--- src/rtl/mac64_acc.sv ---
// 64-bit accumulator for a stream of multiplier products. Packet results are held
// until consumed; signed/unsigned overflow is optionally saturated.
module mac64_acc #(
  parameter int unsigned SAT = 1
) (
  input  logic        clk,
  input  logic        rst,
  input  logic        in_valid,
  output logic        in_ready,
  input  logic [31:0] lo,
  input  logic [31:0] hi,
  input  logic        mode,
  input  logic        in_last,
  output logic        out_valid,
  input  logic        out_ready,
  output logic [63:0] acc,
  output logic [15:0] cnt,
  output logic        ovf
);

  typedef enum logic {
    ST_ACC  = 1'b0,
    ST_DONE = 1'b1
  } state_t;

  state_t      state_q, state_d;
  logic [63:0] acc_q, acc_d;
  logic [15:0] cnt_q, cnt_d;
  logic        ovf_q, ovf_d;
  logic        mode_q, mode_d;

  logic [63:0] prod;
  logic [63:0] sum;
  logic        carry;
  logic        accept;
  logic        eff_mode;
  logic        ovf_beat;

  always_comb begin
    prod         = {hi, lo};
    {carry, sum} = {1'b0, acc_q} + {1'b0, prod};
    accept       = in_valid && (state_q == ST_ACC);
    // The first beat of a packet supplies the mode; later beats reuse the latched copy.
    eff_mode     = (cnt_q == '0) ? mode : mode_q;
    ovf_beat     = eff_mode ? ((acc_q[63] == prod[63]) && (sum[63] != acc_q[63]))
                            : carry;

    state_d = state_q;
    acc_d   = acc_q;
    cnt_d   = cnt_q;
    ovf_d   = ovf_q;
    mode_d  = mode_q;

    unique case (state_q)
      ST_ACC: begin
        if (accept) begin
          mode_d = eff_mode;
          acc_d  = sum;
          if (ovf_beat) begin
            ovf_d = 1'b1;
            if (SAT != 0) begin
              // Signed overflow direction follows the common sign of the two addends.
              if (!eff_mode)      acc_d = '1;
              else if (acc_q[63]) acc_d = 64'h8000_0000_0000_0000;
              else                acc_d = 64'h7FFF_FFFF_FFFF_FFFF;
            end
          end
          if (cnt_q != '1) cnt_d = cnt_q + 16'd1;
          if (in_last) state_d = ST_DONE;
        end
      end
      ST_DONE: begin
        if (out_ready) begin
          acc_d   = '0;
          cnt_d   = '0;
          ovf_d   = 1'b0;
          mode_d  = 1'b0;
          state_d = ST_ACC;
        end
      end
      default: state_d = ST_ACC;
    endcase
  end

  always_ff @(posedge clk or posedge rst) begin
    if (rst) begin
      state_q <= ST_ACC;
      acc_q   <= '0;
      cnt_q   <= '0;
      ovf_q   <= 1'b0;
      mode_q  <= 1'b0;
    end else begin
      state_q <= state_d;
      acc_q   <= acc_d;
      cnt_q   <= cnt_d;
      ovf_q   <= ovf_d;
      mode_q  <= mode_d;
    end
  end

  assign in_ready  = (state_q == ST_ACC);
  assign out_valid = (state_q == ST_DONE);
  assign acc       = acc_q;
  assign cnt       = cnt_q;
  assign ovf       = ovf_q;

endmodule
--- config.mk ---
export PLATFORM = ihp-sg13g2
export DESIGN_NAME = mac64_acc
export DESIGN_NICKNAME = d
export VERILOG_FILES = /design/src/rtl/mac64_acc.sv
export SDC_FILE = /design/constraint.sdc
export NUM_CORES = 1
export LEC_CHECK = 0
export BUFFER_PORTS_ARGS = -buffer_cell sg13g2_buf_4
export CORE_UTILIZATION = 50
export CTS_CLUSTER_DIAMETER = 120
export DETAILED_ROUTE_END_ITERATION = 8
export PLACE_DENSITY = 0.71
export SYNTH_ARGS = -nofsm -noshare
export SYNTH_HDL_FRONTEND = slang
export SYNTH_SLANG_ARGS = --single-unit
--- constraint.sdc ---
create_clock -name clk -period 6.6 [get_ports clk]
set_clock_uncertainty 0.15 [all_clocks]
set_input_delay 1.65 -clock clk [delete_from_list [all_inputs] [get_ports clk]]
set_output_delay 1.65 -clock clk [all_outputs]
set_load 0.05 [all_outputs]
--- ihp-sg13g2_excerpts/config.mk ---
# Some lines of ihp-sg13g2/config.mk
# The design's config.mk overrides what is set with ?=.
export DONT_USE_CELLS += \
sg13g2_lgcp_1 \
sg13g2_sighold \
sg13g2_slgcp_1 \
sg13g2_dfrbp_2
export MIN_ROUTING_LAYER    ?= Metal2
export MAX_ROUTING_LAYER    ?= Metal5
--- ihp-sg13g2_excerpts/tech.lef ---
# Some lines of ihp-sg13g2/lef/sg13g2_tech.lef
LAYER Metal1
  TYPE ROUTING ;
  DIRECTION HORIZONTAL ;
  PITCH 0.42 ;
  WIDTH 0.16 ;
END Metal1
LAYER Metal2
  TYPE ROUTING ;
  DIRECTION VERTICAL ;
  PITCH 0.48 ;
  WIDTH 0.20 ;
END Metal2
LAYER Metal3
  TYPE ROUTING ;
  DIRECTION HORIZONTAL ;
  PITCH 0.42 ;
  WIDTH 0.20 ;
END Metal3
LAYER Metal4
  TYPE ROUTING ;
  DIRECTION VERTICAL ;
  PITCH 0.48 ;
  WIDTH 0.20 ;
END Metal4
LAYER Metal5
  TYPE ROUTING ;
  DIRECTION HORIZONTAL ;
  PITCH 0.42 ;
  WIDTH 0.20 ;
END Metal5
# Some lines of ihp-sg13g2/lef/sg13g2_stdcell.lef
SITE CoreSite
  CLASS CORE ;
  SIZE 0.48 BY 3.78 ;
END CoreSite
--- ihp-sg13g2_excerpts/setRC.tcl ---
# Some lines of ihp-sg13g2/setRC.tcl
# Resistance in kohm and capacitance in pF, per um of wire. Final timing uses extracted values instead.
set_layer_rc -layer Metal2 -resistance 2.53519E-03 -capacitance 1.69121E-04
set_layer_rc -layer Metal3 -resistance 1.54329E-03 -capacitance 1.82832E-04
set_layer_rc -layer Metal4 -resistance 6.31424E-04 -capacitance 1.66454E-04
set_layer_rc -layer Metal5 -resistance 6.84051E-04 -capacitance 8.57431E-05
set_wire_rc -signal -resistance 2.07259E-03 -capacitance 1.73072E-04
set_wire_rc -clock -resistance 2.48603E-03 -capacitance 1.44812E-04
--- ihp-sg13g2_excerpts/cells.lib ---
/* Parts of the Liberty data used for synthesis and timing (excerpt, values as in the source).
   Cells: for some kinds of gate, the type with the most total area after synthesis of the first
   run. It also covers part of the worst setup path after layout of the first run. Delay tables are
   given for some arcs of that path. Of an arc's conditions, only those that set its delay on the
   path are kept. The other tables are samples, cut to their first index points. Other cells,
   attributes and tables are omitted. */
/* ihp-sg13g2/lib/sg13g2_stdcell_typ_1p20V_25C.lib */
library (sg13g2_stdcell_typ_1p20V_25C) {
  delay_model : table_lookup;
  capacitive_load_unit (1,pf);
  leakage_power_unit : "1pW";
  time_unit : "1ns";
  voltage_unit : "1V";
  nom_temperature : 25;
  nom_voltage : 1.2;
  operating_conditions (sg13g2_stdcell_typ_1p20V_25C) {
    process : 1;
    temperature : 25;
    voltage : 1.2;
  }
  power_lut_template (POWER_7x7ds1) {
    variable_1 : input_transition_time;
    variable_2 : total_output_net_capacitance;
  }
  lu_table_template (TIMING_DELAY_7x7ds1) {
    variable_1 : input_net_transition;
    variable_2 : total_output_net_capacitance;
  }
  power_lut_template (passive_POWER_7x1ds1) {
    variable_1 : input_transition_time;
  }
  cell (sg13g2_a21o_1) {
    area : 12.7008;
    pin (X) {
      direction : "output";
      function : "((A1*A2)+B1)";
      timing () {
        related_pin : "A1";
        timing_sense : positive_unate;
        timing_type : combinational;
        when : "!B1";
        cell_fall (TIMING_DELAY_7x7ds1) {
          index_1 ("0.0186, 0.0966, 0.174, 0.3294, 0.6408, 1.263, 2.5074");
          index_2 ("0.001, 0.0234, 0.039, 0.0648, 0.108, 0.18, 0.3");
          values ( \
            "0.0920313, 0.15567, 0.191379, 0.249237, 0.345431, 0.50541, 0.771917", \
            "0.121914, 0.18623, 0.222115, 0.27992, 0.376049, 0.536137, 0.802504", \
            "0.142003, 0.208081, 0.244239, 0.302252, 0.39852, 0.558587, 0.824769", \
            "0.171254, 0.24099, 0.277612, 0.336056, 0.432499, 0.592608, 0.85904", \
            "0.209216, 0.28636, 0.324124, 0.382978, 0.479533, 0.63979, 0.906487", \
            "0.254496, 0.345753, 0.386177, 0.447115, 0.543385, 0.703412, 0.970003", \
            "0.310362, 0.422948, 0.468375, 0.53322, 0.633791, 0.795325, 1.06228" \
          );
        }
      }
    }
    pin (A1) {
      direction : "input";
      capacitance : 0.00271758;
    }
    pin (A2) {
      direction : "input";
      capacitance : 0.00280734;
    }
    pin (B1) {
      direction : "input";
      capacitance : 0.00263163;
    }
  }
  cell (sg13g2_a21oi_1) {
    area : 9.072;
    cell_leakage_power : 114.477;
    pin (Y) {
      direction : "output";
      function : "!((A1*A2)+B1)";
    }
    pin (A1) {
      direction : "input";
      capacitance : 0.00301392;
    }
    pin (A2) {
      direction : "input";
      capacitance : 0.00304949;
    }
    pin (B1) {
      direction : "input";
      capacitance : 0.00287829;
    }
  }
  cell (sg13g2_dfrbpq_1) {
    area : 48.9888;
    cell_leakage_power : 510.516;
    pin (Q) {
      direction : "output";
      function : "IQ";
    }
    pin (CLK) {
      direction : "input";
      capacitance : 0.00276968;
      internal_power () {
        rise_power (passive_POWER_7x1ds1) {
          index_1 ("0.0186, 0.0966");
          values ( \
            "0.0110468, 0.0106605" \
          );
        }
      }
    }
    pin (D) {
      direction : "input";
      capacitance : 0.00141962;
    }
    pin (RESET_B) {
      direction : "input";
      capacitance : 0.00508666;
    }
    ff (IQ,IQN) {
      clear : "RESET_B'";
      clocked_on : "CLK";
      next_state : "D";
    }
  }
  cell (sg13g2_nand2_1) {
    area : 7.2576;
    cell_leakage_power : 81.2456;
    pin (Y) {
      direction : "output";
      function : "!(A*B)";
      timing () {
        related_pin : "A";
        timing_sense : negative_unate;
        timing_type : combinational;
        cell_rise (TIMING_DELAY_7x7ds1) {
          index_1 ("0.0186, 0.0966, 0.174, 0.3294, 0.6408, 1.263, 2.5074");
          index_2 ("0.001, 0.0234, 0.039, 0.0648, 0.108, 0.18, 0.3");
          values ( \
            "0.022718, 0.0868603, 0.130096, 0.20142, 0.320847, 0.520133, 0.85146", \
            "0.0437056, 0.129513, 0.174291, 0.246105, 0.365471, 0.565524, 0.89649", \
            "0.0541793, 0.163308, 0.213434, 0.287968, 0.407899, 0.606988, 0.938816", \
            "0.0673349, 0.215685, 0.278617, 0.36541, 0.493274, 0.695091, 1.0268", \
            "0.0822709, 0.29173, 0.37664, 0.49014, 0.644312, 0.865312, 1.20561", \
            "0.0964593, 0.388683, 0.511224, 0.665425, 0.871485, 1.1448, 1.53076", \
            "0.10454, 0.507495, 0.681373, 0.905076, 1.19194, 1.56387, 2.05647" \
          );
        }
      }
    }
    pin (A) {
      direction : "input";
      capacitance : 0.00288593;
    }
    pin (B) {
      direction : "input";
      capacitance : 0.00297812;
    }
  }
  cell (sg13g2_o21ai_1) {
    area : 9.072;
    cell_leakage_power : 126.64;
    pin (Y) {
      direction : "output";
      function : "!((A1+A2)*B1)";
      internal_power () {
        related_pin : "B1";
        rise_power (POWER_7x7ds1) {
          index_1 ("0.0186, 0.0966, 0.174");
          index_2 ("0.001, 0.0234");
          values ( \
            "0.00172614, 0.00224959", \
            "0.00156982, 0.00200902", \
            "0.00172095, 0.00186158" \
          );
        }
      }
    }
    pin (A1) {
      direction : "input";
      capacitance : 0.00337155;
    }
    pin (A2) {
      direction : "input";
      capacitance : 0.0033406;
    }
    pin (B1) {
      direction : "input";
      capacitance : 0.00320963;
    }
  }
  cell (sg13g2_or2_1) {
    area : 9.072;
    pin (X) {
      direction : "output";
      function : "(A+B)";
      timing () {
        related_pin : "A";
        timing_sense : positive_unate;
        timing_type : combinational;
        cell_fall (TIMING_DELAY_7x7ds1) {
          index_1 ("0.0186, 0.0966, 0.174, 0.3294, 0.6408, 1.263, 2.5074");
          index_2 ("0.001, 0.0234, 0.039, 0.0648, 0.108, 0.18, 0.3");
          values ( \
            "0.0927283, 0.157376, 0.193404, 0.251186, 0.347438, 0.507274, 0.773598", \
            "0.122088, 0.187558, 0.223618, 0.281505, 0.377676, 0.537585, 0.803749", \
            "0.142595, 0.209748, 0.246085, 0.304107, 0.400403, 0.56034, 0.826462", \
            "0.172335, 0.242905, 0.279786, 0.338107, 0.434607, 0.594686, 0.861024", \
            "0.213307, 0.291009, 0.328787, 0.387454, 0.484162, 0.64445, 0.910705", \
            "0.26711, 0.357022, 0.396859, 0.456482, 0.553222, 0.713341, 0.979829", \
            "0.336375, 0.446058, 0.490839, 0.553883, 0.653295, 0.813734, 1.08136" \
          );
        }
      }
    }
    pin (A) {
      direction : "input";
      capacitance : 0.00246875;
    }
    pin (B) {
      direction : "input";
      capacitance : 0.00229712;
    }
  }
}
Word-level counts from Yosys, hierarchy flattened
Index checks and enable logic that the tools add are counted.
- muxes and demuxes: 22
- equality and inequality tests: 7
- bitwise gates (word level): 1
- add/subtract/negate cells: 2
- reduce and logical (&&, ||, !) cells: 6
- operators with widths (cell ; count):
    2-to-1 mux 64 bit ; 5
    case mux 64 bit (2 select lines) ; 1
    adder 64 x 64 -> 65 bit ; 1
    2-to-1 mux 16 bit ; 3
    case mux 16 bit (2 select lines) ; 1
    adder 16 x 1 -> 16 bit (second input constant) ; 1
    zero test 16 bit ; 1
    != test 16 bit (second input constant) ; 1
    2-to-1 mux 1 bit ; 9
    != test 2 x 1 -> 1 bit (second input constant) ; 3
    case mux 1 bit (2 select lines) ; 3
    AND reduction 3 bit ; 2
    logical AND 1 bit ; 2
    != test 2 bit (second input constant) ; 1
    AND reduction 2 bit ; 1
    == test 1 bit ; 1
    != test 1 bit ; 1
    inverter 1 bit ; 1
- output and inout bits: 83
- bits of input ports: 70
- bits in registers: 83

Longest topological paths before layout
Gate-level depths: netlist of the first run.
- word-level depth: 7
- mapped depth: 20
- mapped depth without buffers: 14

Least setup slack after synthesis of the first run
No wires, ideal clock.
- path kind: input to register
- from: input port lo[2]
- to: register acc_q[61] (netlist: acc[61])
- library setup time: 120 ps
- buffers on the path: 6
- arrival: 3556 ps
- setup slack: 2774 ps
- cell stages on the path: 20
- path through: buf_8 -> xnor2_1 -> nor4_2 -> or2_1 -> buf_4 -> a221oi_1 -> buf_2 -> a21o_1 -> nand4_1 -> a21o_1 -> a21oi_2 -> a21o_2 -> a221oi_1 -> or3_1 -> buf_8 -> nor2_2 -> buf_8 -> buf_8 -> nand3b_1 -> nand3b_1
- longest elaborated chain between the ends: 7
- RTL lines (what ; RTL line ; source):
    start, declared ; 10 ; input logic [31:0] lo,
    adder 64 x 64 -> 65 bit * ; 41 ; {carry, sum} = {1'b0, acc_q} + {1'b0, prod};
    != test 1 bit ; 45 ; ovf_beat = eff_mode ? ((acc_q[63] == prod[63]) && (sum[63] != acc_q[63]))
    logical AND 1 bit ; 45 ;
    2-to-1 mux 1 bit ; 45 ;
    2-to-1 mux 64 bit * ; 59 ; if (ovf_beat) begin
    2-to-1 mux 64 bit * ; 56 ; if (accept) begin
    case mux 64 bit (2 select lines) * ; 54 ; unique case (state_q)
    end signal, assigned ; 88 ; acc_q <= '0;
    end signal, assigned ; 94 ; acc_q <= acc_d;
    end, declared ; 27 ; logic [63:0] acc_q, acc_d;
Mark *: on every way between the ends. The rest lies on a longest branch, timed or not. The select of a mux whose other input is x is not followed.
A chain may end at the register's enable or synchronous reset.

Worst setup path after layout of the first run
- from: input port lo[1]
- to: register acc_q[24] (netlist: acc[24])
Same word-level chain as after synthesis.

The excerpt's cells in the synthesized netlist of the first run
- cells by type (cell type ; count ; area (um^2)):
    dfrbpq_1 ; 83 ; 4066.1
    o21ai_1 ; 149 ; 1351.7
    a21oi_1 ; 126 ; 1143.1
    nand2_1 ; 134 ; 972.5
    a21o_1 ; 28 ; 355.6
    or2_1 ; 28 ; 254.0
    types not in the excerpt (29) ; 759 ; 8020.7
    total ; 1307 ; 16163.7

Slew, load and delay along the final worst setup path of the first run
Extracted parasitics: loads include the wires, and delays are computed at the effective capacitance, not at the whole load.
- path kind: input to register
- input arrival: 1.6500 ns
- arcs (cell type ; arc ; edge in and out ; wire delay to the input (ns) ; input transition (ns) ; fanout ; output load (pF) ; arc delay (ns) ; output arrival (ns)):
    buf_4 ; A to X ; fall to fall ; 0.0000 ; 0.0001 ; 3 ; 0.0152 ; 0.0634 ; 1.7134
    a22oi_1 ; A2 to Y ; fall to rise ; 0.0001 ; 0.0254 ; 2 ; 0.0107 ; 0.1210 ; 1.8345
    nor4_2 ; B to Y ; rise to fall ; 0.0001 ; 0.1245 ; 4 ; 0.0168 ; 0.0935 ; 1.9281
    or2_1 ; A to X ; fall to fall ; 0.0002 ; 0.0607 ; 4 ; 0.0178 ; 0.1573 ; 2.0856
    a221oi_1 ; B2 to Y ; fall to rise ; 0.0002 ; 0.0715 ; 5 ; 0.0303 ; 0.3884 ; 2.4743
    a21o_1 ; A2 to X ; rise to rise ; 0.0008 ; 0.4290 ; 2 ; 0.0184 ; 0.2543 ; 2.7295
    nand4_1 ; B to Y ; rise to fall ; 0.0005 ; 0.0911 ; 3 ; 0.0220 ; 0.2670 ; 2.9969
    a21o_1 ; A1 to X ; fall to fall ; 0.0008 ; 0.2740 ; 1 ; 0.0172 ; 0.2099 ; 3.2076
    a21oi_2 ; A1 to Y ; fall to rise ; 0.0005 ; 0.0724 ; 4 ; 0.0178 ; 0.1112 ; 3.3193
    a21o_2 ; B1 to X ; rise to rise ; 0.0003 ; 0.1008 ; 3 ; 0.0109 ; 0.1101 ; 3.4296
    a221oi_1 ; B1 to Y ; rise to fall ; 0.0001 ; 0.0393 ; 1 ; 0.0049 ; 0.0710 ; 3.5007
    or3_1 ; A to X ; fall to fall ; 0.0000 ; 0.0812 ; 8 ; 0.0392 ; 0.2680 ; 3.7687
    buf_1 ; A to X ; fall to fall ; 0.0002 ; 0.1372 ; 7 ; 0.0398 ; 0.1898 ; 3.9587
    buf_1 ; A to X ; fall to fall ; 0.0006 ; 0.1288 ; 8 ; 0.0399 ; 0.1877 ; 4.1470
    buf_1 ; A to X ; fall to fall ; 0.0008 ; 0.1291 ; 8 ; 0.0350 ; 0.1767 ; 4.3245
    buf_1 ; A to X ; fall to fall ; 0.0004 ; 0.1143 ; 8 ; 0.0388 ; 0.1811 ; 4.5060
    nor3_1 ; B to Y ; fall to rise ; 0.0007 ; 0.1254 ; 1 ; 0.0066 ; 0.1535 ; 4.6602
    o21ai_1 ; A2 to Y ; rise to fall ; 0.0001 ; 0.1262 ; 1 ; 0.0037 ; 0.0808 ; 4.7410
    nand2_1 ; A to Y ; fall to rise ; 0.0000 ; 0.0609 ; 1 ; 0.0024 ; 0.0389 ; 4.7799
- arrival: 4.7800 ns
- required time: 6.6333 ns
- setup slack: 1.8534 ns

==> results of run 1 <==
==> cell usage after synthesis (all sizes together) <==
master / number
nor2: 98
nand4: 18
a21oi: 129
nand2: 135
or2: 28
nor4: 18
dfrbpq: 83
o21ai: 149
a22oi: 20
nor3: 89
xnor2: 65
mux2: 6
nand3: 37
nand3b: 19
a221oi: 18
xor2: 47
inv: 44
buf: 136
or3: 2
and2: 38
and4: 7
or4: 3
and3: 12
a21o: 30
nor2b: 60
nand2b: 16
==> routing by layer <==
metal | track usage (%) | wire length, um | share of wire (%) | up-vias
Metal1 | - | - | - | 4765
Metal2 | 25.98 | 18930 | 53 | 4177
Metal3 | 16.48 | 16120 | 45 | 191
Metal4 | 0.08591 | 944 | 2.6 | 0
Metal5 | 0 | 0 | 0 | -
==> power groups by stage <==
stage / sequential, mW / clock (mW) / combinational (mW)
2_1_floorplan: 1.39 / 0 / 1.42
3_3_place_gp: 1.18 / 0 / 2.04
3_5_place_dp: 1.19 / 0 / 2.07
4_1_cts: 1.18 / 0.553 / 2.08
5_1_grt: 1.21 / 0.575 / 2.29
6_report: 1.18 / 0.544 / 2.09
==> per-stage QoR <==
| step | util (%) | std cells | power (mW) | worst slack, ns | cell area [um^2] |
|---|---|---|---|---|---|
| after floorplan | - | 1307 | 2.810 | 2.774 | 16160 |
| after global placement | 54.55 | 1407 | 3.226 | 1.658 | 17400 |
| after detailed placement | 54.55 | 1407 | 3.260 | 1.579 | 17400 |
| after CTS | 57.12 | 1437 | 3.820 | 1.884 | 18220 |
| after global routing | 57.12 | 1437 | 4.079 | 1.581 | 18220 |
| final | 57.12 | 1437 | 3.813 | 1.853 | 18220 |
==> layout by cell type (no fill, tap or decap) <==
cell type,instances
a21o_1,28
or2_1,28
and3_1,12
or4_1,3
mux2_1,6
a21o_2,2
buf_4,152
a21oi_2,3
nand2_1,134
nor2b_1,59
dfrbpq_1,83
nor3_1,89
a21oi_1,126
buf_16,16
nor2b_2,1
xnor2_1,65
buf_1,84
nand4_1,18
and4_1,7
and2_1,38
nor2_1,95
nand2b_1,16
xor2_1,47
or3_1,2
a22oi_1,20
nand2_2,1
nand3b_1,19
o21ai_1,149
nand3_1,37
a221oi_1,18
nor4_1,14
buf_8,1
inv_1,57
nor2_2,3
nor4_2,4
==> flip-flops by register name (all words and copies together) (netlist names) <==
signal,count
mode_q,1
ovf,1
cnt,16
acc,64
out_valid,1
==> critical path, delay by kind of cell <==
| kind | cells | cell delay, ns |
|---|---|---|
| AO/OA/AOI/OAI | 8 | 1.34 |
| AND/OR/NAND/NOR | 6 | 0.98 |
| buffers and inverters | 5 | 0.80 |
==> kinds of logic after synthesis <==
kind of cell / after synthesis
buffers and inverters: 180
muxes: 6
DFF: 83
xor gates and xnor gates: 112
and+or+nand+nor: 580
AOI/OAI and AO/OA: 346
==> area by class of cell <==
cell class / instances / area, um^2
inverter: 44 / 239.5
clock inverter: 13 / 70.76
multi-input combinational: 1044 / 10280
sequential: 83 / 4066
fill: 1855 / 13680
timing repair buffer: 236 / 2816
clock buffer: 17 / 749.3
==> how the worst min path moves through the flow <==
stage / end / depth (start not counted) / slack (ns)
final: mode_q / 2 / 0.14
after global routing: mode_q / 2 / 0.15
after CTS: ovf / 2 / 0.14
after detailed placement: mode_q / 2 / 0.13
after global placement: mode_q / 2 / 0.12
after floorplan: mode_q / 2 / 0.11
==> results.tsv, run 1 <==
stage	metric	value	unit
clock_tree	clock_latency	0.31	ns
critical_path	crit_fanout	8	
floorplanning	fp.dieW	214.8	um
critical_path	slowest_delay	0.39	ns
global_routing	grt_start_max_net_pins	17	
hold_path	worstHoldStart	mode_q	
sta	slew_violations	0	
detailed_routing	ant_nets	0	
clock_tree	clk_pin_slew	0.03	ns
finish	num-nets-final	1496	
sta	min_period	4.747	ns
detailed_routing	drt_first_pass_iters	4	
status	status	finished, violations left	
critical_path	cp-endpoint	acc[24]	
power_and_ir_drop	p_clk_share	14.3	%
critical_path	path_class	input port to flop	
sta	tightest_slew	0.4290	ns
synthesis	yosysSeqAreaShare	25.16	%
sta	holdWs	0.1361	ns
critical_path	startpoint_type	input port	
clock_tree	cts_made_buffers	17	
power_and_ir_drop	comb_power_share	54.7	%
floorplanning	placementRows	47	
critical_path	r2r_slack	3.00	ns
placement	hpwl	29.01	mm
placement	gp_congestion	0.5449	
clock_tree	cts_root_buf	buf_8	
power_and_ir_drop	switching_power	1.652	mW
power_and_ir_drop	max-vdd-ir-drop	0.005940	V
critical_path	endpoint_kind	flop	
critical_path	worstPathArrival	4.78	ns
power_and_ir_drop	p_per_area	209.3	mW/mm^2
synthesis	synth_nets	1377	
critical_path	crit_top_cell	buf_1	
synthesis	synthMuxAreaShare	0.6735	%
sta	tns	0	ns
synthesis	synth_top_area_cell	dfrbpq_1	
clock_tree	cts_tree	done	
sta	maxClockFrequency	0.2107	GHz
floorplanning	die_y	214.8	um
detailed_routing	drcViolationCount	0	
sta	max_slew_margin	82.89	%
synthesis	ys_warn_count	1	
global_routing	grt_use_total	10.40	%
job	cap_violations	0	
detailed_routing	wl_per_cell	25.05	um
clock_tree	cts_resized	0	
hold_path	worstHoldPathType	flop to flop	
global_routing	grt_pass1_wl	57.33	mm
floorplanning	nWellTaps	0	
synthesis	yosys-top-cells-area	dfrbpq_1 (25%), o21ai_1 (8.4%), a21oi_1 (7.1%), nand2_1 (6.0%), xnor2_1 (5.8%)	
sta	hold_viol	0	
critical_path	reg2regPathDepth	18	
critical_path	critPathSlowestCell	a221oi_1	
critical_path	path_cells	buf_4 -> a22oi_1 -> nor4_2 -> or2_1 -> a221oi_1 -> a21o_1 -> nand4_1 -> a21o_1 -> a21oi_2 -> a21o_2 -> a221oi_1 -> or3_1 -> buf_1 -> buf_1 -> buf_1 -> buf_1 -> nor3_1 -> o21ai_1 -> nand2_1	
detailed_routing	wirelength	36.00	mm
floorplanning	core_area	0.03189	mm^2
clock_tree	cts_setup_buffers	0	
finish	drive_above_1_share	12.73	%
critical_path	crit_path_start	lo[1]	
detailed_routing	avgViaCountPerCell	6.356	
sta	min_period_over_period	71.92	%
power_and_ir_drop	switching_share	43.32	%
clock_tree	cts.sink_count	83	
sta	finalSetupViolCount	0	
power_and_ir_drop	p_int	2.161	mW
clock_tree	cts.path.max_buffers	2	
critical_path	r2r_end	acc[24]	
synthesis	netlist_instances	1307	
power_and_ir_drop	pwr-share-seq	31.0	%
floorplanning	ios	153	
sta	fanout_violations	1	
clock_tree	holdBufCountCts	0	
placement	portBuffers	152	
finish	antenna_cells	0	
synthesis	yosys.area.top_type_share	25.16	%
global_routing	antenna_found_initial	0	
synthesis	synth-simple-area-share	31.80	%
synthesis	syn_area	0.01616	mm^2
clock_tree	h-tree-depth	4	
critical_path	crit_required	6.63	ns
synthesis	ys_seq_elements	83	
synthesis	ys_types	35	
status	violations	fanout limit	
floorplanning	start_util	50.68	%
synthesis	synth_xor_xnor_area_share	10.06	%
synthesis	synth_compound_area_share	21.04	%
sta	rsz0062_at_grt	no	
power_and_ir_drop	p_leak	955.2	nW
global_routing	grt_pass1_vias	8921	
finish	area_growth	12.71	%
detailed_routing	detailedRoute.firstIterationViolations	566	
floorplanning	die_area	0.04614	mm^2
critical_path	r2r_start	acc[4]	
detailed_routing	via_count	9133	
synthesis	synth_comb_area_leader	simple AND/OR/NAND/NOR gates	
synthesis	syn_area_per_cell	12.37	um^2
global_routing	overflow	0	
Power figures use the tool's default switching activity.
==> run 2, diff against run 1 <==
==> constraint.sdc (replaced) <==
create_clock -name clk -period 4.7 [get_ports clk]
set_clock_uncertainty 0.15 [all_clocks]
set_input_delay 1.175 -clock clk [delete_from_list [all_inputs] [get_ports clk]]
set_output_delay 1.175 -clock clk [all_outputs]
set_load 0.05 [all_outputs]
==> run 2 against run 1 <==
The run still ends with fanout limit unresolved. Worst hold slack gained 0.0085 ns. Design area grew 0.26%. Non-clock buffer count grew 6. Core utilization grew 0.15 points. Die area is the same. Register-to-register slack lost 1.6 ns. Critical path depth shrank 1. First-iteration DRC count shrank 4.6%. Sequential cell count is the same. Critical endpoint is now acc[22]. Largest cell class unchanged.
==> results.tsv, run 2 (same netlist as run 1, synthesis figures left out) <==
stage	metric	value	unit	change
status	status	finished, violations left		
status	violations	fanout limit		
global_routing	grt_pass1_vias	8991		+0.78%
sta	tightest_slew	0.3569	ns	-0.07210 ns
finish	seq_area	0.004066	mm^2	unchanged
sta	layout_setup_ws	0.7490	ns	-1.104 ns
detailed_routing	routed-wl-metal4	1.085	mm	+15%
power_and_ir_drop	p_per_area	294.5	mW/mm^2	+41%
clock_tree	h-tree-depth	4		unchanged
floorplanning	core_area	0.03189	mm^2	unchanged
finish	num-nets-final	1502		+0.40%
critical_path	path_class	input port to flop		
floorplanning	placementRows	47		unchanged
detailed_routing	drt_first_pass_iters	5		+1
critical_path	endpoint_kind	flop		
critical_path	crit_top_cell	buf_1		
detailed_routing	via_count	9279		+1.6%
sta	slew_violations	0		unchanged
global_routing	grt_use_total	10.60	%	+0.20 points
detailed_routing	wirelength	36.43	mm	+1.2%
finish	layout_commonest_cell	buf_4		
critical_path	path_delay_family	compound AO/OA/AOI/OAI gates		
clock_tree	cts_tree	done		
sta	hold_viol	0		unchanged
detailed_routing	wl_per_cell	25.24	um	+0.77%
detailed_routing	avgViaCountPerCell	6.430		+1.2%
detailed_routing	wl_metal3	16.31	mm	+1.2%
sta	maxClockFrequency	0.2531	GHz	
detailed_routing	detailedRoute.firstIterationViolations	540		-4.6%
finish	layout_common_cells	buf_4 (152), o21ai_1 (149), nand2_1 (134), a21oi_1 (126), nor2_1 (95)		
clock_tree	cts_resized	0		unchanged
detailed_routing	ant_nets	0		unchanged
job	cap_violations	0		unchanged
finish	largest_register_ffs	64		unchanged
sta	finalSetupViolCount	0		unchanged
global_routing	grt_start_max_net_pins	17		unchanged
finish	antenna_cells	0		unchanged
clock_tree	cts_made_buffers	17		unchanged
floorplanning	ios	153		unchanged
placement	gp_congestion	0.5433		-0.29%
clock_tree	cts.sink_count	83		unchanged
sta	max_slew_margin	85.77	%	+2.9 points
hold_path	worstHoldPathType	flop to flop		
placement	hpwl	29.52	mm	+1.8%
clock_tree	clk_pin_slew	0.03	ns	about the same
finish	multi_input_area	0.01028	mm^2	unchanged
sta	min_period	3.951	ns	
sta	tns	0	ns	unchanged
clock_tree	cts_setup_buffers	0		unchanged
critical_path	crit_fanout	8		unchanged
clock_tree	holdBufCountCts	0		unchanged
sta	fanout_violations	1		unchanged
detailed_routing	drcViolationCount	0		unchanged
global_routing	overflow	0		unchanged
floorplanning	die_y	214.8	um	unchanged
power_and_ir_drop	p_leak	952.8	nW	-0.24%
critical_path	startpoint_type	input port		
floorplanning	nWellTaps	0		unchanged
critical_path	worst-path-buf-inv	4		-1
finish	drive_above_1_share	12.82	%	+0.086 points
critical_path	critPathSlowestCell	a221oi_1		
critical_path	worstPathArrival	3.99	ns	-0.79 ns
floorplanning	start_util	50.68	%	unchanged
clock_tree	cts.path.max_buffers	2		unchanged
sta	rsz0062_at_grt	no		
critical_path	path_cells	buf_4 -> a22oi_1 -> nor4_2 -> or2_1 -> a221oi_1 -> a21o_1 -> nand4_1 -> a21o_1 -> a21oi_2 -> a21o_2 -> a221oi_1 -> or3_1 -> buf_1 -> buf_1 -> buf_1 -> nor3_1 -> o21ai_1 -> nand2_1		
placement	place_ws	0.5018	ns	-1.077 ns
critical_path	slowest_delay	0.32	ns	-0.07 ns
critical_path	crit_required	4.73	ns	-1.90 ns
finish	fillers	1854		-0.054%
finish	area_growth	13.00	%	
clock_tree	cts_root_buf	buf_8		
power_and_ir_drop	max-vdd-ir-drop	0.007092	V	+19%
placement	portBuffers	152		unchanged
detailed_routing	drt-metal2-wl	18.99	mm	+0.30%
clock_tree	clock_latency	0.31	ns	about the same
sta	min_period_over_period	84.06	%	
floorplanning	die_area	0.04614	mm^2	unchanged
floorplanning	fp.dieW	214.8	um	unchanged
global_routing	antenna_found_initial	0		unchanged
global_routing	grt_pass1_wl	58.40	mm	+1.9%
-- run 2: cell types whose count changed in the layout (fill, tap and decap cells not counted), sizes merged --
cell,before,now
buf,253,259
-- run 2: path summary, 6_finish.rpt --
| path | start | to | slack [ns] | cells after the start |
|---|---|---|---|---|
| worst max-delay path | lo[1] | acc[22] | 0.75 | 18 |
| worst min-delay path | ovf | ovf | 0.14 | 2 |
| worst max register to register | acc[4] | acc[22] | 1.42 | 17 |
| worst min register to register | ovf | ovf | 0.14 | 2 |
| max in group asynchronous | rst | acc[24] | 2.31 | 6 |
| min in group asynchronous | rst | acc[0] | 1.16 | 2 |
-- run 2: area by class of cell --
class | instances | share of cell area [%]
multi-input cells | 1044 | 56.26
repair buffers | 242 | 15.67
inverters | 44 | 1.311
clock buffers | 17 | 4.103
flip-flops and latches | 83 | 22.26
clock inverters | 13 | 0.3874
-- run 2: worst reg2reg max path: cells and delay by family, from the launching register on --
kind	cells	stage delay [ns]
buffers and inverters	3	0.57
AND/OR/NAND/NOR	5	0.80
AO/OA/AOI/OAI	9	1.38
flip-flops	1	0.26
-- run 2: metal layers --
layer	share of wire (%)	up-vias	track usage, %
Metal1	-	4777	-
Metal2	52	4236	26.40
Metal3	45	260	16.93
Metal5	0.11	-	0
Metal4	3.0	6	0
-- run 2: through the flow --
step                      power (mW)  area [um^2]  utilization [%]  cells  hold slack, ns
after floorplan                3.945        16160                -   1307          0.1133
after global placement         4.554        17450            54.70   1413          0.1234
after detailed placement       4.599        17450            54.70   1413          0.1290
after CTS                      5.386        18270            57.27   1443          0.1495
after global routing           5.757        18270            57.27   1443          0.1637
final                          5.380        18270            57.27   1443          0.1446
-- run 2: where the power goes --
group          switching, mW  total, mW  internal, mW
clock                  0.252      0.770         0.518
sequential             0.286       1.66          1.37
combinational           1.80       2.95          1.15
==> run 3, diff against run 2 <==
--- a/config.mk
+++ b/config.mk
@@ -9,7 +9,7 @@
 export CORE_UTILIZATION = 50
 export CTS_CLUSTER_DIAMETER = 120
 export DETAILED_ROUTE_END_ITERATION = 8
-export PLACE_DENSITY = 0.71
+export PLACE_DENSITY = 0.74
 export SYNTH_ARGS = -nofsm -noshare
 export SYNTH_HDL_FRONTEND = slang
 export SYNTH_SLANG_ARGS = --single-unit
==> constraint.sdc (replaced) <==
create_clock -name clk -period 3.2 [get_ports clk]
set_clock_uncertainty 0.15 [all_clocks]
set_input_delay 0.8 -clock clk [delete_from_list [all_inputs] [get_ports clk]]
set_output_delay 0.8 -clock clk [all_outputs]
set_load 0.05 [all_outputs]
==> run 3 against run 2 <==
The run still ends with fanout limit unresolved. Routed wire length grew 6.0%. Sequential cell count is the same. Count of clock-buffer cells in the layout unchanged. Register-to-register slack lost 1.0 ns. Non-clock buffer count rose by 136. Combinational power increased by 61%. Total power is 55% higher. Critical path depth is 5 higher. Core utilization increased by 4.1 points. Sequential share of layout area is 1.5 points lower. Sequential power rose by 48%. Critical endpoint is now acc[45].
==> results.tsv, run 3 (same netlist as run 1, synthesis figures left out) <==
stage	metric	value	unit	change
floorplanning	fp.dieW	214.8	um	unchanged
detailed_routing	via_count	9870		+6.4%
sta	finalSetupViolCount	0		unchanged
finish	fillers	1806		-2.6%
finish	area_growth	21.07	%	
clock_tree	cts_tree	done		
floorplanning	die_y	214.8	um	unchanged
critical_path	crit_top_cell	buf_4		
floorplanning	start_util	50.68	%	unchanged
critical_path	endpoint_kind	flop		
detailed_routing	routed-wl-metal4	1.755	mm	+62%
power_and_ir_drop	p_per_area	425.9	mW/mm^2	+45%
sta	slew_violations	0		unchanged
placement	portBuffers	152		unchanged
placement	placed_area	0.01856	mm^2	+6.4%
clock_tree	holdBufCountCts	0		unchanged
finish	seq_area	0.004066	mm^2	unchanged
critical_path	critPathSlowestCell	or3_2		
floorplanning	nWellTaps	0		unchanged
detailed_routing	wirelength	38.63	mm	+6.0%
global_routing	grt_pass1_vias	9598		+6.8%
clock_tree	h-tree-depth	4		unchanged
finish	layout_common_cells	buf_1 (185), buf_4 (169), o21ai_1 (149), nand2_1 (134), a21oi_1 (126)		
critical_path	crit_fanout	8		unchanged
detailed_routing	drt_first_pass_iters	5		unchanged
detailed_routing	drcViolationCount	0		unchanged
detailed_routing	drt-metal2-wl	20.40	mm	+7.5%
hold_path	worstHoldPathType	flop to flop		
finish	num-nets-final	1638		+9.1%
clock_tree	cts_root_buf	buf_8		
clock_tree	clock_latency	0.31	ns	about the same
sta	fanout_violations	1		unchanged
clock_tree	clk_pin_slew	0.03	ns	about the same
power_and_ir_drop	total_power	8.334	mW	+55%
floorplanning	ios	153		unchanged
status	violations	fanout limit		
sta	min_period_over_period	95.35	%	
critical_path	startpoint_type	input port		
global_routing	antenna_found_initial	0		unchanged
placement	hpwl	31.31	mm	+6.0%
detailed_routing	detailedRoute.firstIterationViolations	601		+11%
clock_tree	cts.path.max_buffers	2		unchanged
critical_path	slowest_delay	0.22	ns	-0.10 ns
detailed_routing	wl_metal3	16.43	mm	+0.72%
detailed_routing	ant_nets	0		unchanged
job	cap_violations	0		unchanged
critical_path	worstPathArrival	3.09	ns	-0.90 ns
finish	layout_commonest_cell	buf_1		
placement	gp_congestion	0.5241		-3.5%
global_routing	grt_pass1_wl	61.32	mm	+5.0%
finish	drive_above_1_share	14.76	%	+1.9 points
sta	min_period	3.051	ns	
sta	maxClockFrequency	0.3278	GHz	
finish	design_area	0.01957	mm^2	+7.1%
finish	multi_input_area	0.01034	mm^2	+0.65%
clock_tree	cts_made_buffers	17		unchanged
power_and_ir_drop	p_leak	888.1	nW	-6.8%
floorplanning	core_area	0.03189	mm^2	unchanged
sta	holdWs	0.1400	ns	-0.004605 ns
sta	max_slew_margin	84.19	%	-1.6 points
global_routing	overflow	0		unchanged
hold_path	min_path_cells	2		unchanged
placement	dp.cells	1537		+8.8%
critical_path	crit_required	3.24	ns	-1.49 ns
finish	layoutNonFillerInstCount	1579		+9.4%
clock_tree	cts.sink_count	83		unchanged
sta	rsz0062_at_grt	no		
critical_path	path_cells	buf_4 -> buf_1 -> nor2_2 -> buf_1 -> nor3_1 -> buf_1 -> a22oi_1 -> nand4_1 -> buf_4 -> nand4_1 -> a21o_1 -> nand3_1 -> o21ai_1 -> buf_2 -> a21o_2 -> a21oi_1 -> or3_2 -> buf_4 -> buf_8 -> buf_4 -> nor3_1 -> o21ai_1 -> nand2_1		
critical_path	path_class	input port to flop		
floorplanning	die_area	0.04614	mm^2	unchanged
detailed_routing	wl_per_cell	24.46	um	-3.1%
global_routing	grt_use_total	11.10	%	+0.50 points
sta	tightest_slew	0.3964	ns	+0.03952 ns
finish	largest_register_ffs	64		unchanged
detailed_routing	top_layer	Metal5		
finish	antenna_cells	0		unchanged
critical_path	reg2regPathDepth	19		+2
power_and_ir_drop	max-vdd-ir-drop	0.02105	V	+200%
sta	hold_viol	0		unchanged
floorplanning	placementRows	47		unchanged
detailed_routing	avgViaCountPerCell	6.251		-2.8%
global_routing	grt_start_max_net_pins	17		unchanged
status	status	finished, violations left		
[run 3: cell types whose count changed in the layout (fill, tap and decap cells not counted), sizes merged]
cell,previous run,this run
buf,259,395
[run 3: final cells by class]
class,count,area share (%)
Multi-Input combinational cell,1044,52.86
Timing Repair Buffer,378,20.95
Sequential cell,83,20.78
Clock buffer,17,3.829
Inverter,44,1.224
Clock inverter,13,0.3616
[run 3: worst paths after layout]
path / from / endpoint / slack [ns]
max in group asynchronous: rst / acc[37] / 1.47
hold / removal: mode_q / mode_q / 0.14
setup / recovery: lo[5] / acc[45] / 0.15
setup reg to reg: acc[20] / acc[45] / 0.37
min in group asynchronous: rst / acc[63] / 0.73
hold reg to reg: mode_q / mode_q / 0.14
[run 3: worst max-delay path, delay by kind of cell]
family	cells	cell delay [ns]
AOI/OAI and AO/OA	6	0.61
and+or+nand+nor	8	0.82
buffers and inverters	9	0.84
[run 3: repair_timing]
item / in CTS / in global routing
pin swaps: 1 / 7
setup buffers: 2 / 10
resized for setup: 0 / 13
setup endpoints to repair: 8 / 61
[run 3: layer usage]
metal / vias up / track usage [%]
Metal3: 311 / 16.92
Metal1: 5064 / -
Metal2: 4489 / 28.62
Metal4: 6 / 0.06682
Metal5: - / 0
[run 3: stage by stage]
step | setup TNS [ns] | worst slack, ns | util (%)
after detailed placement | -16.02 | -0.4006 | 58.20
after global routing | 0 | 0.002206 | 61.36
after global placement | -13.52 | -0.2465 | 58.18
after floorplan | 0 | 0.2240 | -
after CTS | 0 | 0.0005265 | 60.83
final | 0 | 0.1489 | 61.36
[run 3: report_power, final]
group	switching, mW	internal [mW]
clock	0.368	0.761
combinational	2.77	1.99
sequential	0.437	2.01
